--- config.mk ---
export PLATFORM = ihp-sg13g2
export DESIGN_NAME = floor_request_scheduler_flat
export DESIGN_NICKNAME = d
export VERILOG_FILES = /design/src/rtl/elevator_pkg.sv /design/src/rtl/floor_request_scheduler_if.sv /design/src/rtl/btn_debounce.sv /design/src/rtl/floor_request_scheduler.sv /design/src/flat_wrapper.sv
export SDC_FILE = /design/constraint.sdc
export NUM_CORES = 1
export LEC_CHECK = 0
export BUFFER_PORTS_ARGS = -buffer_cell sg13g2_buf_4
export CORE_UTILIZATION = 60
export DETAILED_ROUTE_END_ITERATION = 6
export PLACE_DENSITY = 0.88
export RECOVER_POWER = 50
export SLEW_MARGIN = 20
export SYNTH_ARGS = -nofsm -noshare
export SYNTH_HDL_FRONTEND = slang
export SYNTH_SLANG_ARGS = --single-unit
--- constraint.sdc ---
create_clock -name clk -period 1.45 [get_ports clk]
set_input_delay 0.145 -clock clk [delete_from_list [all_inputs] [get_ports clk]]
set_output_delay 0.145 -clock clk [all_outputs]
set_load 0.005 [all_outputs]
--- src/rtl/elevator_pkg.sv ---
// Shared elevator types: floor widths, scheduler states, scan direction constants
// and the SCAN target-selection helpers.
package elevator_pkg;

    localparam int unsigned FLOOR_W    = 2;
    localparam int unsigned NUM_FLOORS = 4;

    localparam logic DIR_UP   = 1'b1;
    localparam logic DIR_DOWN = 1'b0;

    typedef enum logic [1:0] {
        IDLE   = 2'd0,
        SELECT = 2'd1,
        OFFER  = 2'd2,
        TRAVEL = 2'd3
    } sched_state_e;

    typedef struct packed {
        logic               found;
        logic [FLOOR_W-1:0] target_floor;
        logic               up;
    } target_t;

    function automatic logic [NUM_FLOORS-1:0] floor_onehot(input logic [FLOOR_W-1:0] f);
        logic [NUM_FLOORS-1:0] oh;
        oh    = '0;
        oh[f] = 1'b1;
        return oh;
    endfunction

    // SCAN pick: nearest stop ahead, else reverse to nearest stop behind, else the current floor.
    function automatic target_t pick_target(input logic [NUM_FLOORS-1:0] pend,
                                            input logic [FLOOR_W-1:0]    cf,
                                            input logic                  up);
        target_t            t;
        logic               a_found;
        logic               b_found;
        logic [FLOOR_W-1:0] a_fl;
        logic [FLOOR_W-1:0] b_fl;
        a_found = 1'b0;
        b_found = 1'b0;
        a_fl    = '0;
        b_fl    = '0;
        for (int i = NUM_FLOORS - 1; i >= 0; i--) begin
            if (pend[i] && (FLOOR_W'(i) > cf)) begin
                a_found = 1'b1;
                a_fl    = FLOOR_W'(i);
            end
        end
        for (int i = 0; i < NUM_FLOORS; i++) begin
            if (pend[i] && (FLOOR_W'(i) < cf)) begin
                b_found = 1'b1;
                b_fl    = FLOOR_W'(i);
            end
        end
        t.found        = 1'b0;
        t.target_floor = cf;
        t.up           = up;
        if (up == DIR_UP) begin
            if (a_found) begin
                t.found = 1'b1; t.target_floor = a_fl; t.up = DIR_UP;
            end else if (b_found) begin
                t.found = 1'b1; t.target_floor = b_fl; t.up = DIR_DOWN;
            end
        end else begin
            if (b_found) begin
                t.found = 1'b1; t.target_floor = b_fl; t.up = DIR_DOWN;
            end else if (a_found) begin
                t.found = 1'b1; t.target_floor = a_fl; t.up = DIR_UP;
            end
        end
        if (!t.found && pend[cf]) begin
            t.found = 1'b1;
        end
        return t;
    endfunction

    // True when a pending stop lies strictly between the car and the offered target.
    function automatic logic in_scan_window(input logic [NUM_FLOORS-1:0] pend,
                                            input logic [FLOOR_W-1:0]    cf,
                                            input logic [FLOOR_W-1:0]    tgt,
                                            input logic                  up);
        logic hit;
        hit = 1'b0;
        for (int i = 0; i < NUM_FLOORS; i++) begin
            if (pend[i]) begin
                if (up == DIR_UP) begin
                    hit = hit | ((FLOOR_W'(i) > cf) && (FLOOR_W'(i) < tgt));
                end else begin
                    hit = hit | ((FLOOR_W'(i) < cf) && (FLOOR_W'(i) > tgt));
                end
            end
        end
        return hit;
    endfunction

endpackage

--- src/rtl/floor_request_scheduler_if.sv ---
// Target-floor handshake between the request scheduler and the elevator FSM.
interface floor_request_scheduler_if
    import elevator_pkg::*;
();
    logic               req_valid;
    logic [FLOOR_W-1:0] req_floor;
    logic               req_ack;
    logic [FLOOR_W-1:0] current_floor;
    logic               arrived;

    modport master (
        output req_valid,
        output req_floor,
        input  req_ack,
        input  current_floor,
        input  arrived
    );

    modport slave (
        input  req_valid,
        input  req_floor,
        output req_ack,
        output current_floor,
        output arrived
    );
endinterface

--- src/rtl/btn_debounce.sv ---
// One car button: 2-flop synchronizer, hold-time debounce, registered rise pulse.
module btn_debounce #(
    parameter int unsigned DEBOUNCE_CYCLES = 16,
    parameter int unsigned CNT_W           = 5
) (
    input  logic clk,
    input  logic rst_n,
    input  logic btn,
    output logic rise
);

    logic             sync_meta;
    logic             sync;
    logic             stable;
    logic [CNT_W-1:0] cnt;

    // A new level is accepted only after it has differed for DEBOUNCE_CYCLES cycles.
    always_ff @(posedge clk or negedge rst_n) begin
        if (!rst_n) begin
            sync_meta <= 1'b0;
            sync      <= 1'b0;
            stable    <= 1'b0;
            cnt       <= '0;
            rise      <= 1'b0;
        end else begin
            sync_meta <= btn;
            sync      <= sync_meta;
            rise      <= 1'b0;
            if (sync != stable) begin
                if (cnt == CNT_W'(DEBOUNCE_CYCLES - 1)) begin
                    stable <= sync;
                    cnt    <= '0;
                    rise   <= sync;
                end else begin
                    cnt <= cnt + CNT_W'(1);
                end
            end else begin
                cnt <= '0;
            end
        end
    end

endmodule

--- src/rtl/floor_request_scheduler.sv ---
// Latches debounced car-button presses as pending stops and offers the next
// SCAN target floor to the elevator FSM over a valid/ack handshake.
module floor_request_scheduler
    import elevator_pkg::*;
#(
    parameter int unsigned DEBOUNCE_CYCLES = 16,
    parameter int unsigned CNT_W           = 5
) (
    input  logic                       clk,
    input  logic                       reset,
    input  logic [NUM_FLOORS-1:0]      btn,
    floor_request_scheduler_if.master  bus,
    output logic                       dir_up,
    output logic [NUM_FLOORS-1:0]      pending,
    output logic                       busy
);

    sched_state_e          state;
    sched_state_e          state_next;
    logic [NUM_FLOORS-1:0] rise;
    logic [NUM_FLOORS-1:0] clr_mask;
    logic [NUM_FLOORS-1:0] pending_next;
    logic [FLOOR_W-1:0]    req_floor_q;
    logic [FLOOR_W-1:0]    req_floor_next;
    logic                  req_valid_q;
    logic                  dir_next;
    target_t               sel;

    for (genvar i = 0; i < NUM_FLOORS; i++) begin : g_btn
        btn_debounce #(
            .DEBOUNCE_CYCLES (DEBOUNCE_CYCLES),
            .CNT_W           (CNT_W)
        ) u_debounce (
            .clk   (clk),
            .rst_n (reset),
            .btn   (btn[i]),
            .rise  (rise[i])
        );
    end

    assign bus.req_valid = req_valid_q;
    assign bus.req_floor = req_floor_q;

    // Next state, next target and pending update; a clear beats a same-cycle set.
    always_comb begin
        state_next     = state;
        req_floor_next = req_floor_q;
        dir_next       = dir_up;
        clr_mask       = bus.arrived ? floor_onehot(bus.current_floor) : '0;
        pending_next   = (pending | rise) & ~clr_mask;
        sel            = pick_target(pending, bus.current_floor, dir_up);
        unique case (state)
            IDLE: begin
                if (|pending) state_next = SELECT;
            end
            SELECT: begin
                if (sel.found) begin
                    state_next     = OFFER;
                    req_floor_next = sel.target_floor;
                    dir_next       = sel.up;
                end else begin
                    state_next = IDLE;
                end
            end
            OFFER: begin
                if (bus.req_ack) begin
                    state_next = TRAVEL;
                end else if (in_scan_window(pending, bus.current_floor, req_floor_q, dir_up)) begin
                    state_next = SELECT;
                end
            end
            TRAVEL: begin
                if (bus.arrived && (bus.current_floor == req_floor_q)) state_next = SELECT;
            end
            default: state_next = IDLE;
        endcase
    end

    always_ff @(posedge clk or negedge reset) begin
        if (!reset) begin
            state       <= IDLE;
            pending     <= '0;
            dir_up      <= DIR_UP;
            req_floor_q <= '0;
            req_valid_q <= 1'b0;
            busy        <= 1'b0;
        end else begin
            state       <= state_next;
            pending     <= pending_next;
            dir_up      <= dir_next;
            req_floor_q <= req_floor_next;
            req_valid_q <= (state_next == OFFER);
            busy        <= (state_next != IDLE);
        end
    end

endmodule

--- src/flat_wrapper.sv ---
// flat-port wrapper written by rule: the top's interface ports become plain ports
module floor_request_scheduler_flat import elevator_pkg::*;
#(
    parameter int unsigned DEBOUNCE_CYCLES = 16,
    parameter int unsigned CNT_W           = 5
)
  (clk, reset, btn, dir_up, pending, busy, bus_req_valid, bus_req_floor, bus_req_ack, bus_current_floor, bus_arrived);
  floor_request_scheduler_if bus_i ();
  input  logic clk;
  input  logic reset;
  input  logic [NUM_FLOORS-1:0] btn;
  output logic dir_up;
  output logic [NUM_FLOORS-1:0] pending;
  output logic busy;
  output wire logic [$bits(bus_i.req_valid)-1:0] bus_req_valid;
  output wire logic [$bits(bus_i.req_floor)-1:0] bus_req_floor;
  input wire logic [$bits(bus_i.req_ack)-1:0] bus_req_ack;
  input wire logic [$bits(bus_i.current_floor)-1:0] bus_current_floor;
  input wire logic [$bits(bus_i.arrived)-1:0] bus_arrived;
  assign bus_req_valid = bus_i.req_valid;
  assign bus_req_floor = bus_i.req_floor;
  assign bus_i.req_ack = bus_req_ack;
  assign bus_i.current_floor = bus_current_floor;
  assign bus_i.arrived = bus_arrived;
  floor_request_scheduler #(.DEBOUNCE_CYCLES(DEBOUNCE_CYCLES), .CNT_W(CNT_W)) u_core (.clk(clk), .reset(reset), .btn(btn), .bus(bus_i), .dir_up(dir_up), .pending(pending), .busy(busy));
endmodule
==> metrics.txt, run 1 <==
status=completed; critical-path cell list=or2_1 > nor3_2 > nand2b_2 > nand2_1 > o21ai_1; # IOs=19; fin. max-slew vios=0; clock buffer depth=2; largest net degree at the start of global routing=9; Slowest-stage cell, CP=dfrbpq_1; drc violations=0; pwr/cell area=634 nW/um^2; WP data required=1.55 ns; Routed wire per std cell=22.8 um; first-pass GRT wire length=8830 um; minimum clock period=0.930 ns; Die Area=13000 um^2; startpoint class of the critical path=flip-flop; CTS sink cnt=47; DIE WIDTH=114 um; prevailing post-synth register cell=dfrbpq_1; gpl congestion=0.469; initial DRC count=129; Fin. Hold Viols=0; num rows=20; Clock Skews=0.00337 ns; Total GRT Usage=6.28%; Relative slew margins=91.4%; Pwr Total=2.68 mW; dominant cell by count in the synthesized netlist=dfrbpq_1; initial antenna violation count=0; Pleak=135 nW; TritonCTS Buffers=9; top post-synthesis cells by count=dfrbpq_1, nor2_1, inv_1; diodes inserted=0; Worst Hold Class=primary input to flip-flop; CP max FO=6; top post-synthesis cells by area=dfrbpq_1, nor2_1, xnor2_1; Setup crit end kind=flip-flop; Peak Freq=1.08 GHz; total of max-cap violations=0; Clock Latency Late Sink=0.23 ns; Starting Density=63.0%; syn_nets=202; sequential share of the synthesized area=61.4%; Post-Route WL=5310 um; Worst-path clk slew=0.04 ns; RSZ-0062 raised after global routing=false; kind of critical path=flip-flop to flip-flop; post-route ant nets=0; share of post-route cells with drive strength above 1=11.6%; Area Overhead vs Synth=12.5%; HPWL Detailed=4130 um; Placeable Area=5950 um^2; post-synthesis instance total=192; CTS tree=done; Die Ht=114 um; grt total ovfl=0; slew at the pin with the worst max-slew slack=0.215 ns; post-CTS setup buffers=0; clk root buf=buf_4; pins over their fanout limit=0; vias per inst=6.41; Synth Warn #=1; Synth Register Bits=47; number of H-tree levels=3; vias in the first global route=1451; Synth top area share=61.4%; Max rail drop VDD=3.78 mV; drt first pass iters=4; average size of a mapped cell=19.5 um^2; Setup Viol. Count Final=0; fillcell total=254; via count=1493; Arr. time, crit path=1.03 ns; Setup TNS=0 ns; Mapped Area=3750 um^2; top cell type by total area after synthesis=dfrbpq_1; n_taps=0; Final Cycle Share=64.1%; max incr delay on CP=0.24 ns; Port Buffers=18; Final #Nets=244; post-synthesis cell type count=27
[final timing paths]
kind	start	to	cells after the start	slack [ns]
max	u_core.pending[0]$_DFF_PN0_	u_core.bus.req_floor[0]$_DFFE_PN0P_	5	0.52
min	bus_arrived	u_core.pending[0]$_DFF_PN0_	2	0.08
max reg2reg	u_core.pending[0]$_DFF_PN0_	u_core.bus.req_floor[0]$_DFFE_PN0P_	5	0.52
min reg2reg	u_core.g_btn[1].u_debounce.sync_meta$_DFF_PN0_	u_core.g_btn[1].u_debounce.sync$_DFF_PN0_	0	0.20
max in group asynchronous	reset	u_core.g_btn[3].u_debounce.stable$_DFFE_PN0P_	3	0.78
min in group asynchronous	reset	u_core.g_btn[3].u_debounce.cnt[0]$_DFF_PN0_	1	0.23
[state kept, by name, summed over array words and instances, names as in the netlist, 2 cells and up]
| name | count |
|---|---|
| u_core.bus.req_floor | 2 |
| u_core.g_btn.u_debounce.cnt | 20 |
| u_core.g_btn.u_debounce.rise | 4 |
| u_core.g_btn.u_debounce.stable | 4 |
| u_core.g_btn.u_debounce.sync | 4 |
| u_core.g_btn.u_debounce.sync_meta | 4 |
| u_core.pending | 4 |
| u_core.state | 2 |
[cell type report]
type	count	area, um^2	share of cell area [%]
inverters	13	70.8	1.68
clock inverters	1	5.44	0.129
clock buffers	9	131	3.10
repair buffers	33	392	9.29
multi-input cells	130	1320	31.3
flip-flops and latches	47	2300	54.6
[worst max-delay path, delay by kind of cell, from the launching register on]
family,cells,cell delay [ns]
and+or+nand+nor,4,0.52
DFF,1,0.24
AOI/OAI and AO/OA,1,0.04
[power by group]
part	switching (mW)	internal [mW]	total (mW)
Sequential	0.0762	1.88	1.96
Combinational	0.107	0.126	0.233
Clock	0.256	0.230	0.486
Total	0.439	2.24	2.68
[placed cells by master (no fill, tap or decap), types with 7 or more instances in the layout]
cell | netlist | layout
dfrbpq_1 | 47 | 47
nor2_1 | 26 | 26
buf_4 | 1 | 21
inv_1 | 13 | 14
buf_1 | 0 | 13
nand2_1 | 11 | 11
o21ai_1 | 11 | 11
xnor2_1 | 10 | 10
nand3_1 | 8 | 8
xor2_1 | 8 | 8
a21oi_1 | 8 | 8
nand4_1 | 7 | 7
[timing repair]
action                                 in CTS  in global routing
endpoints found under the hold margin       4                  0
resized for setup                           0                  0
hold buffers                                4                  0
[per-layer routing]
metal	wire, um	GRT usage [%]
Metal2	2870	17.3
Metal5	0	0
Metal3	2230	8.84
Metal4	212	0
[cells by family (layout without fill, tap and decap cells)]
logic type	Yosys count	count (layout)	share of synthesized area, %
and+or+nand+nor	80	80	18.8
xor gates and xnor gates	18	18	6.96
muxes	4	4	1.93
buffers and inverters	15	56	3.48
DFF	47	47	61.4
AOI/OAI and AO/OA	28	28	7.44
[stage by stage]
| stage | setup slack [ns] | hold WS (ns) | instances | utilization [%] | instance area [um^2] |
|---|---|---|---|---|---|
| 2_1_floorplan | 0.635 | 0.177 | 192 | - | 3750 |
| 3_3_place_gp | 0.463 | 0.184 | 219 | 67.8 | 4030 |
| 3_5_place_dp | 0.436 | 0.184 | 219 | 67.8 | 4030 |
| 4_1_cts | 0.520 | 0.0750 | 233 | 71.2 | 4230 |
| 5_1_grt | 0.449 | 0.0623 | 233 | 70.9 | 4220 |
| 6_report | 0.520 | 0.0792 | 233 | 70.9 | 4220 |
Power figures use the tool's default switching activity.
==> run 2, diff against run 1 <==
Settings changed: ABC_AREA set to 1, CORE_UTILIZATION 60 to 58, PLACE_DENSITY 0.88 to 0.85.
Clock period 1.45 ns to 0.95 ns, I/O delays scaled along.
==> run 2 against run 1 <==
Against the previous run: total power rose by 59%; combinational power rose by 140%; critical path type unchanged; flip-flop and latch count did not move; largest cell class unchanged; via count rose by 9.5%; worst hold slack got worse by 0.030 ns; non-clock buffer count rose by 19; first-iteration DRC count fell by 37%; clock power rose by 53%; core utilization rose by 3.8 points; synthesized cell count rose by 19%.
==> metrics.txt, run 2 <==
status=completed; dominant cell by count in the synthesized netlist=dfrbpq_1; most frequent cells in the layout=dfrbpq_1, inv_1, buf_1; Clock Skews=0.00393 ns (+0.000564 ns); Synth Register Bits=47 (unchanged); post-route ant nets=0 (unchanged); syn_nets=239 (+18%); prevailing post-synth register cell=dfrbpq_1; Comb pwr share=12.9% (+4.2 points); CTS tree=done; top cell type by total area after synthesis=dfrbpq_1; top post-synthesis cells by area=dfrbpq_1, nand2_1, nor2_1; Setup TNS=0 ns (unchanged); HPWL Detailed=4020 um (-2.8%); max incr delay on CP=0.21 ns (-0.03 ns); most common cell after layout, fill and taps aside=dfrbpq_1; largest register by flop count=u_core.g_btn.u_debounce.cnt; Arr. time, crit path=1.03 ns (about the same); hold depth=2 (unchanged); Switching Share=17.8% (+1.4 points); fin cells=291 (+25%); clock buffer depth=2 (unchanged); n_taps=0 (unchanged); clock share of power=17.5% (-0.7 points); total net switching power=0.759 mW (+73%); largest net degree at the start of global routing=9 (unchanged); # IOs=19 (unchanged); CTS sink cnt=47 (unchanged); Worst Hold Class=primary input to flip-flop; Synth top area share=61.5% (+0.15 points); Placeable Area=6020 um^2 (+1.2%); initial DRC count=81 (-37%); CP max FO=4 (-2); max reg flops=20 (unchanged); vias per inst=5.62 (-12%); CP most frequent cell=nand2_1; Worst-path clk slew=0.05 ns (about the same); first-pass GRT wire length=9000 um (+1.9%); TritonCTS Buffers=9 (unchanged); fillcell total=263 (+3.5%); kind of critical path=flip-flop to flip-flop; Final #Nets=302 (+24%); startpoint class of the critical path=flip-flop; Peak Freq=1.09 GHz (+1.1%); top post-synthesis cells by count=dfrbpq_1, inv_1, nand2_1; Synth Warn #=1 (unchanged); Slowest-stage cell, CP=dfrbpq_2; grt total ovfl=0 (unchanged); DIE WIDTH=115 um (+1.1%); via count=1635 (+9.5%); Area Overhead vs Synth=20.3%; drc violations=0 (unchanged); total of max-cap violations=0 (unchanged); WP data required=1.06 ns (-0.49 ns); number of H-tree levels=3 (unchanged); internal power=3.51 mW (+57%); post-synthesis instance total=229 (+19%); average size of a mapped cell=16.3 um^2 (-16%); fin. max-slew vios=0 (unchanged); Clock Latency Late Sink=0.22 ns (about the same); Relative slew margins=90.6% (-0.87 points); Pleak=122 nW (-9.6%); Final Cycle Share=96.8% (+33 points); post-synthesis cell type count=19 (-30%); share of post-route cells with drive strength above 1=21.3% (+9.7 points); Hold WS=0.0496 ns (-0.0296 ns); placed cells=273 (+25%); sequential share of power=69.7% (-3.4 points); Mapped Area=3740 um^2 (-0.24%); Routed wire per std cell=18.5 um (-19%); Die Area=13300 um^2 (+2.2%); XOR/XNOR Fraction of Synth Area=1.55% (-5.4 points); Setup Viol. Count Final=0 (unchanged); minimum clock period=0.920 ns (-0.00967 ns); num rows=20 (unchanged); final core occ=74.8% (+3.8 points); clk root buf=buf_4; Max rail drop VDD=16.7 mV (+340%); initial antenna violation count=0 (unchanged); Port Buffers=18 (unchanged); sequential share of the synthesized area=61.5% (+0.15 points); Starting Density=62.1% (-0.91 points); reg2reg path depth=9 (+4); Fin. Hold Viols=0 (unchanged); slew at the pin with the worst max-slew slack=0.237 ns (+0.0217 ns); pwr/cell area=947 nW/um^2 (+49%); diodes inserted=0 (unchanged); Total GRT Usage=5.88% (-0.40 points); Setup crit end kind=flip-flop; gpl congestion=0.494 (+5.2%); largest family of logic cells by synthesized area=simple AND/OR/NAND/NOR gates; post-synthesis compound-gate area fraction=6.83% (-0.61 points); Post-Route WL=5380 um (+1.2%); Die Ht=115 um (+1.1%); vias in the first global route=1636 (+13%); mux cell area share after synthesis=0% (-1.9 points); drt first pass iters=4 (unchanged); post-synthesis simple-gate area fraction=23.8% (+5.0 points); critical-path cell list=inv_1 > nor2_2 > a21oi_2 > nand3_1 > buf_2 > nand2_1 > nand2_1 > nand2_1 > nand2_2; pins over their fanout limit=0 (unchanged); Pwr Total=4.26 mW (+59%)
run 2: per-layer routing:
metal	routed length [um]	vias up	GRT usage, %	part of all wire (%)
Metal1	-	887	-	-
Metal2	2960	708	15.1	55
Metal3	2260	38	9.20	42
Metal4	151	2	0	2.8
Metal5	7	-	0	0.13
run 2: cells by family after synthesis:
logic type | after synthesis
simple gates | 109
flops | 47
buf+inv | 42
compound gates | 27
xor+xnor | 4
run 2: per-stage QoR:
step	setup WS [ns]	instance area (um^2)
after floorplan	0.0244	3740
after CTS	0.00168	4410
after global placement	-0.00397	4200
after global routing	-0.0276	4500
final	0.0300	4500
after detailed placement	0.00328	4200
run 2: cell type report:
type,count,area [um^2],share of cell area [%]
repair buffers,52,539,12.0
clock inverters,1,5.44,0.121
flip-flops and latches,47,2310,51.4
multi-input cells,140,1280,28.3
inverters,42,240,5.32
clock buffers,9,131,2.90
run 2: worst paths after layout:
path	startpoint	to	slack (ns)
hold reg to reg	u_core.g_btn[0].u_debounce.sync_meta$_DFF_PN0_	u_core.g_btn[0].u_debounce.sync$_DFF_PN0_	0.20
setup / recovery	u_core.pending[2]$_DFF_PN0_	u_core.busy$_DFF_PN0_	0.03
setup reg to reg	u_core.pending[2]$_DFF_PN0_	u_core.busy$_DFF_PN0_	0.03
max in group asynchronous	reset	u_core.g_btn[1].u_debounce.cnt[2]$_DFF_PN0_	0.40
hold / removal	bus_arrived	u_core.pending[0]$_DFF_PN0_	0.05
min in group asynchronous	reset	u_core.g_btn[3].u_debounce.cnt[4]$_DFF_PN0_	0.16
run 2: worst max-delay path: cells and delay by family, from the launching register on:
kind            cells  cell delay (ns)
compound gates      1             0.07
simple gates        6             0.37
buf+inv             2             0.18
flops               1             0.21
run 2: power groups by stage:
stage / sequential, mW / combinational (mW) / clock, mW
6_report: 2.97 / 0.549 / 0.744
3_5_place_dp: 2.99 / 0.519 / 0
2_1_floorplan: 2.98 / 0.281 / 0
3_3_place_gp: 2.99 / 0.508 / 0
5_1_grt: 2.98 / 0.613 / 0.841
4_1_cts: 2.96 / 0.534 / 0.766
run 2: repair_timing:
item	CTS	global route
setup buffers	0	4
gates resized for setup	2	23
hold buffers	4	0
pin swaps	0	3
hold endpoints to repair	4	0
setup endpoints to repair	3	13
==> run 3, diff against run 2 <==
Settings changed: CORE_ASPECT_RATIO set to 0.5, CORE_UTILIZATION 58 to 30, CTS_CLUSTER_SIZE set to 5, PLACE_DENSITY 0.85 to 0.51.
==> run 3 against run 2 <==
Against the previous run: non-clock buffer count increased by 16; critical path depth unchanged; die area increased by 65%; first-iteration DRC count decreased by 8.6%; combinational power increased by 2%; largest cell class unchanged; largest power group unchanged; highest routed layer is now Metal4.
==> metrics.txt, run 3 (synthesized netlist as in run 2, its figures left out) <==
# IOs=19 (unchanged); pins over their fanout limit=0 (unchanged); initial DRC count=74 (-8.6%); n_taps=0 (unchanged); diodes inserted=0 (unchanged); WL Metal4=21 um (-86%); RSZ-0062 raised after global routing=true; Worst Hold Class=primary input to flip-flop; CP max FO=4 (unchanged); Fin. Hold Viols=0 (unchanged); status=completed; Clock Skews=0.00352 ns (-0.000414 ns); Pleak=475 nW (+290%); largest register by flop count=u_core.g_btn.u_debounce.cnt; initial antenna violation count=0 (unchanged); Arr. time, crit path=0.99 ns (-0.04 ns); DIE WIDTH=193 um (+67%); most frequent cells in the layout=buf_1, dfrbpq_1, inv_1; Critical R2R Launch=u_core.pending[0]$_DFF_PN0_; Metal3 wire len=2570 um (+14%); startpoint class of the critical path=flip-flop; Pwr Total=4.72 mW (+11%); Peak Freq=1.07 GHz (-1.1%); CP most frequent cell=nand3_1; Routed wire per std cell=18.3 um (-1.1%); number of H-tree levels=3 (unchanged); Die Ht=114 um (-1.2%); fin cells=307 (+5.5%); clock buffer depth=2 (unchanged); kind of critical path=flip-flop to flip-flop; grt total ovfl=0 (unchanged); Port Buffers=18 (unchanged); drt first pass iters=4 (unchanged); Placeable Area=11900 um^2 (+98%); placed cells=288 (+5.5%); clk root buf=buf_8; CP Launch Point=u_core.pending[0]$_DFF_PN0_; Total GRT Usage=3.88% (-2.0 points); CTS sink cnt=47 (unchanged); critical-path cell list=nand3_1 > nand2_1 > nor2_2 > nand3_1 > buf_4 > nand2_2 > buf_2 > nor2b_1 > a21oi_1; vias per inst=5.30 (-5.6%); routed length on Metal2=3020 um (+1.9%); max incr delay on CP=0.20 ns (about the same); Post-Route WL=5610 um (+4.4%); Final Cycle Share=97.9% (+1.1 points); Relative slew margins=91.2% (+0.63 points); TritonCTS Buffers=9 (unchanged); Hold WS=0.0959 ns (+0.0463 ns); drc violations=0 (unchanged); Clock Latency Late Sink=0.17 ns (-0.05 ns); largest net degree at the start of global routing=9 (unchanged); Die Area=22000 um^2 (+65%); Final #Nets=318 (+5.3%); HPWL Detailed=4290 um (+6.8%); minimum clock period=0.930 ns (+0.0104 ns); first-pass GRT wire length=9580 um (+6.4%); share of post-route cells with drive strength above 1=18.9% (-2.4 points); Setup crit end kind=flip-flop; slew at the pin with the worst max-slew slack=0.221 ns (-0.0159 ns); max reg flops=20 (unchanged); fin. max-slew vios=0 (unchanged); CTS tree=done; fillcell total=747 (+180%); pwr/cell area=1010 nW/um^2 (+6.2%); Area Overhead vs Synth=25.4%; Max rail drop VDD=8.34 mV (-50%); post-route ant nets=0 (unchanged); Worst Hold Launch=bus_arrived; via count=1628 (-0.43%); num rows=20 (unchanged); Final Instance Area=4690 um^2 (+4.2%); Worst-path clk slew=0.03 ns (-0.02 ns); WP data required=1.00 ns (-0.06 ns); Setup Viol. Count Final=0 (unchanged); area of the multi-input gates=1260 um^2 (-1.4%); most common cell after layout, fill and taps aside=buf_1; vias in the first global route=1726 (+5.5%); gpl congestion=0.450 (-8.9%); total of max-cap violations=0 (unchanged); Storage cell area=2310 um^2 (about the same); Slowest-stage cell, CP=dfrbpq_1; DP Area=4310 um^2 (+2.8%); Starting Density=31.4% (-31 points)
==> run 3: cell types whose count changed in the layout (fill, tap and decap cells not counted), moves of 2 or more <==
cell           before  now
buf_4              26   15
buf_1              30   44
nor3_1             11   13
buf_8               0    9
dlygate4sd2_1       0    3
nor3_2              3    1
==> run 3: final cells by class <==
type                    instances  area share, %
clock buffers                   9           4.52
clock inverters                 1          0.116
inverters                      42           5.14
multi-input cells             140           26.8
flip-flops and latches         47           49.3
repair buffers                 68           14.2
==> run 3: worst paths after layout <==
check                           depth (start not counted)  slack (ns)                                           to
worst max-delay path                                    9        0.02          u_core.bus.req_floor[0]$_DFFE_PN0P_
min in group asynchronous                               1        0.24  u_core.g_btn[3].u_debounce.cnt[4]$_DFF_PN0_
max in group asynchronous                               3        0.32    u_core.g_btn[1].u_debounce.rise$_DFF_PN0_
worst max register to register                          9        0.02          u_core.bus.req_floor[0]$_DFFE_PN0P_
worst min register to register                          0        0.19    u_core.g_btn[1].u_debounce.sync$_DFF_PN0_
worst min-delay path                                    2         0.1                  u_core.pending[0]$_DFF_PN0_
==> run 3: what timing repair did <==
item	4_1_cts	5_1_grt
hold endpoints to repair	3	1
pin swaps	1	9
endpoints found under the setup margin	5	8
hold buffers	3	1
resized for setup	4	18
setup buffers	1	4
==> run 3: worst max-delay path: cells and delay by family (launching register included) <==
kind	cells	cell delay [ns]
flip-flops	1	0.20
AO/OA/AOI/OAI	1	0.06
AND/OR/NAND/NOR	6	0.36
buffers and inverters	2	0.20
==> run 3: per-layer routing <==
layer	GRT usage [%]	share of wire (%)	vias to the layer above
Metal5	0	0	-
Metal2	9.45	54	704
Metal4	0	0.37	0
Metal1	-	-	915
Metal3	6.44	46	9
==> run 3: power by group <==
part | switching (mW) | internal (mW)
Sequential | 0.0834 | 2.90
Clock | 0.474 | 0.699
Combinational | 0.289 | 0.271
==> run 3: metrics by stage <==
step           setup TNS, ns  utilization [%]  worst slack [ns]
6_report                   0             39.4            0.0197
5_1_grt               -0.155             39.4           -0.0516
4_1_cts                    0             38.7           0.00536
3_5_place_dp          -0.143             36.3           -0.0364
3_3_place_gp         -0.0342             36.3           -0.0175
2_1_floorplan              0                -            0.0244
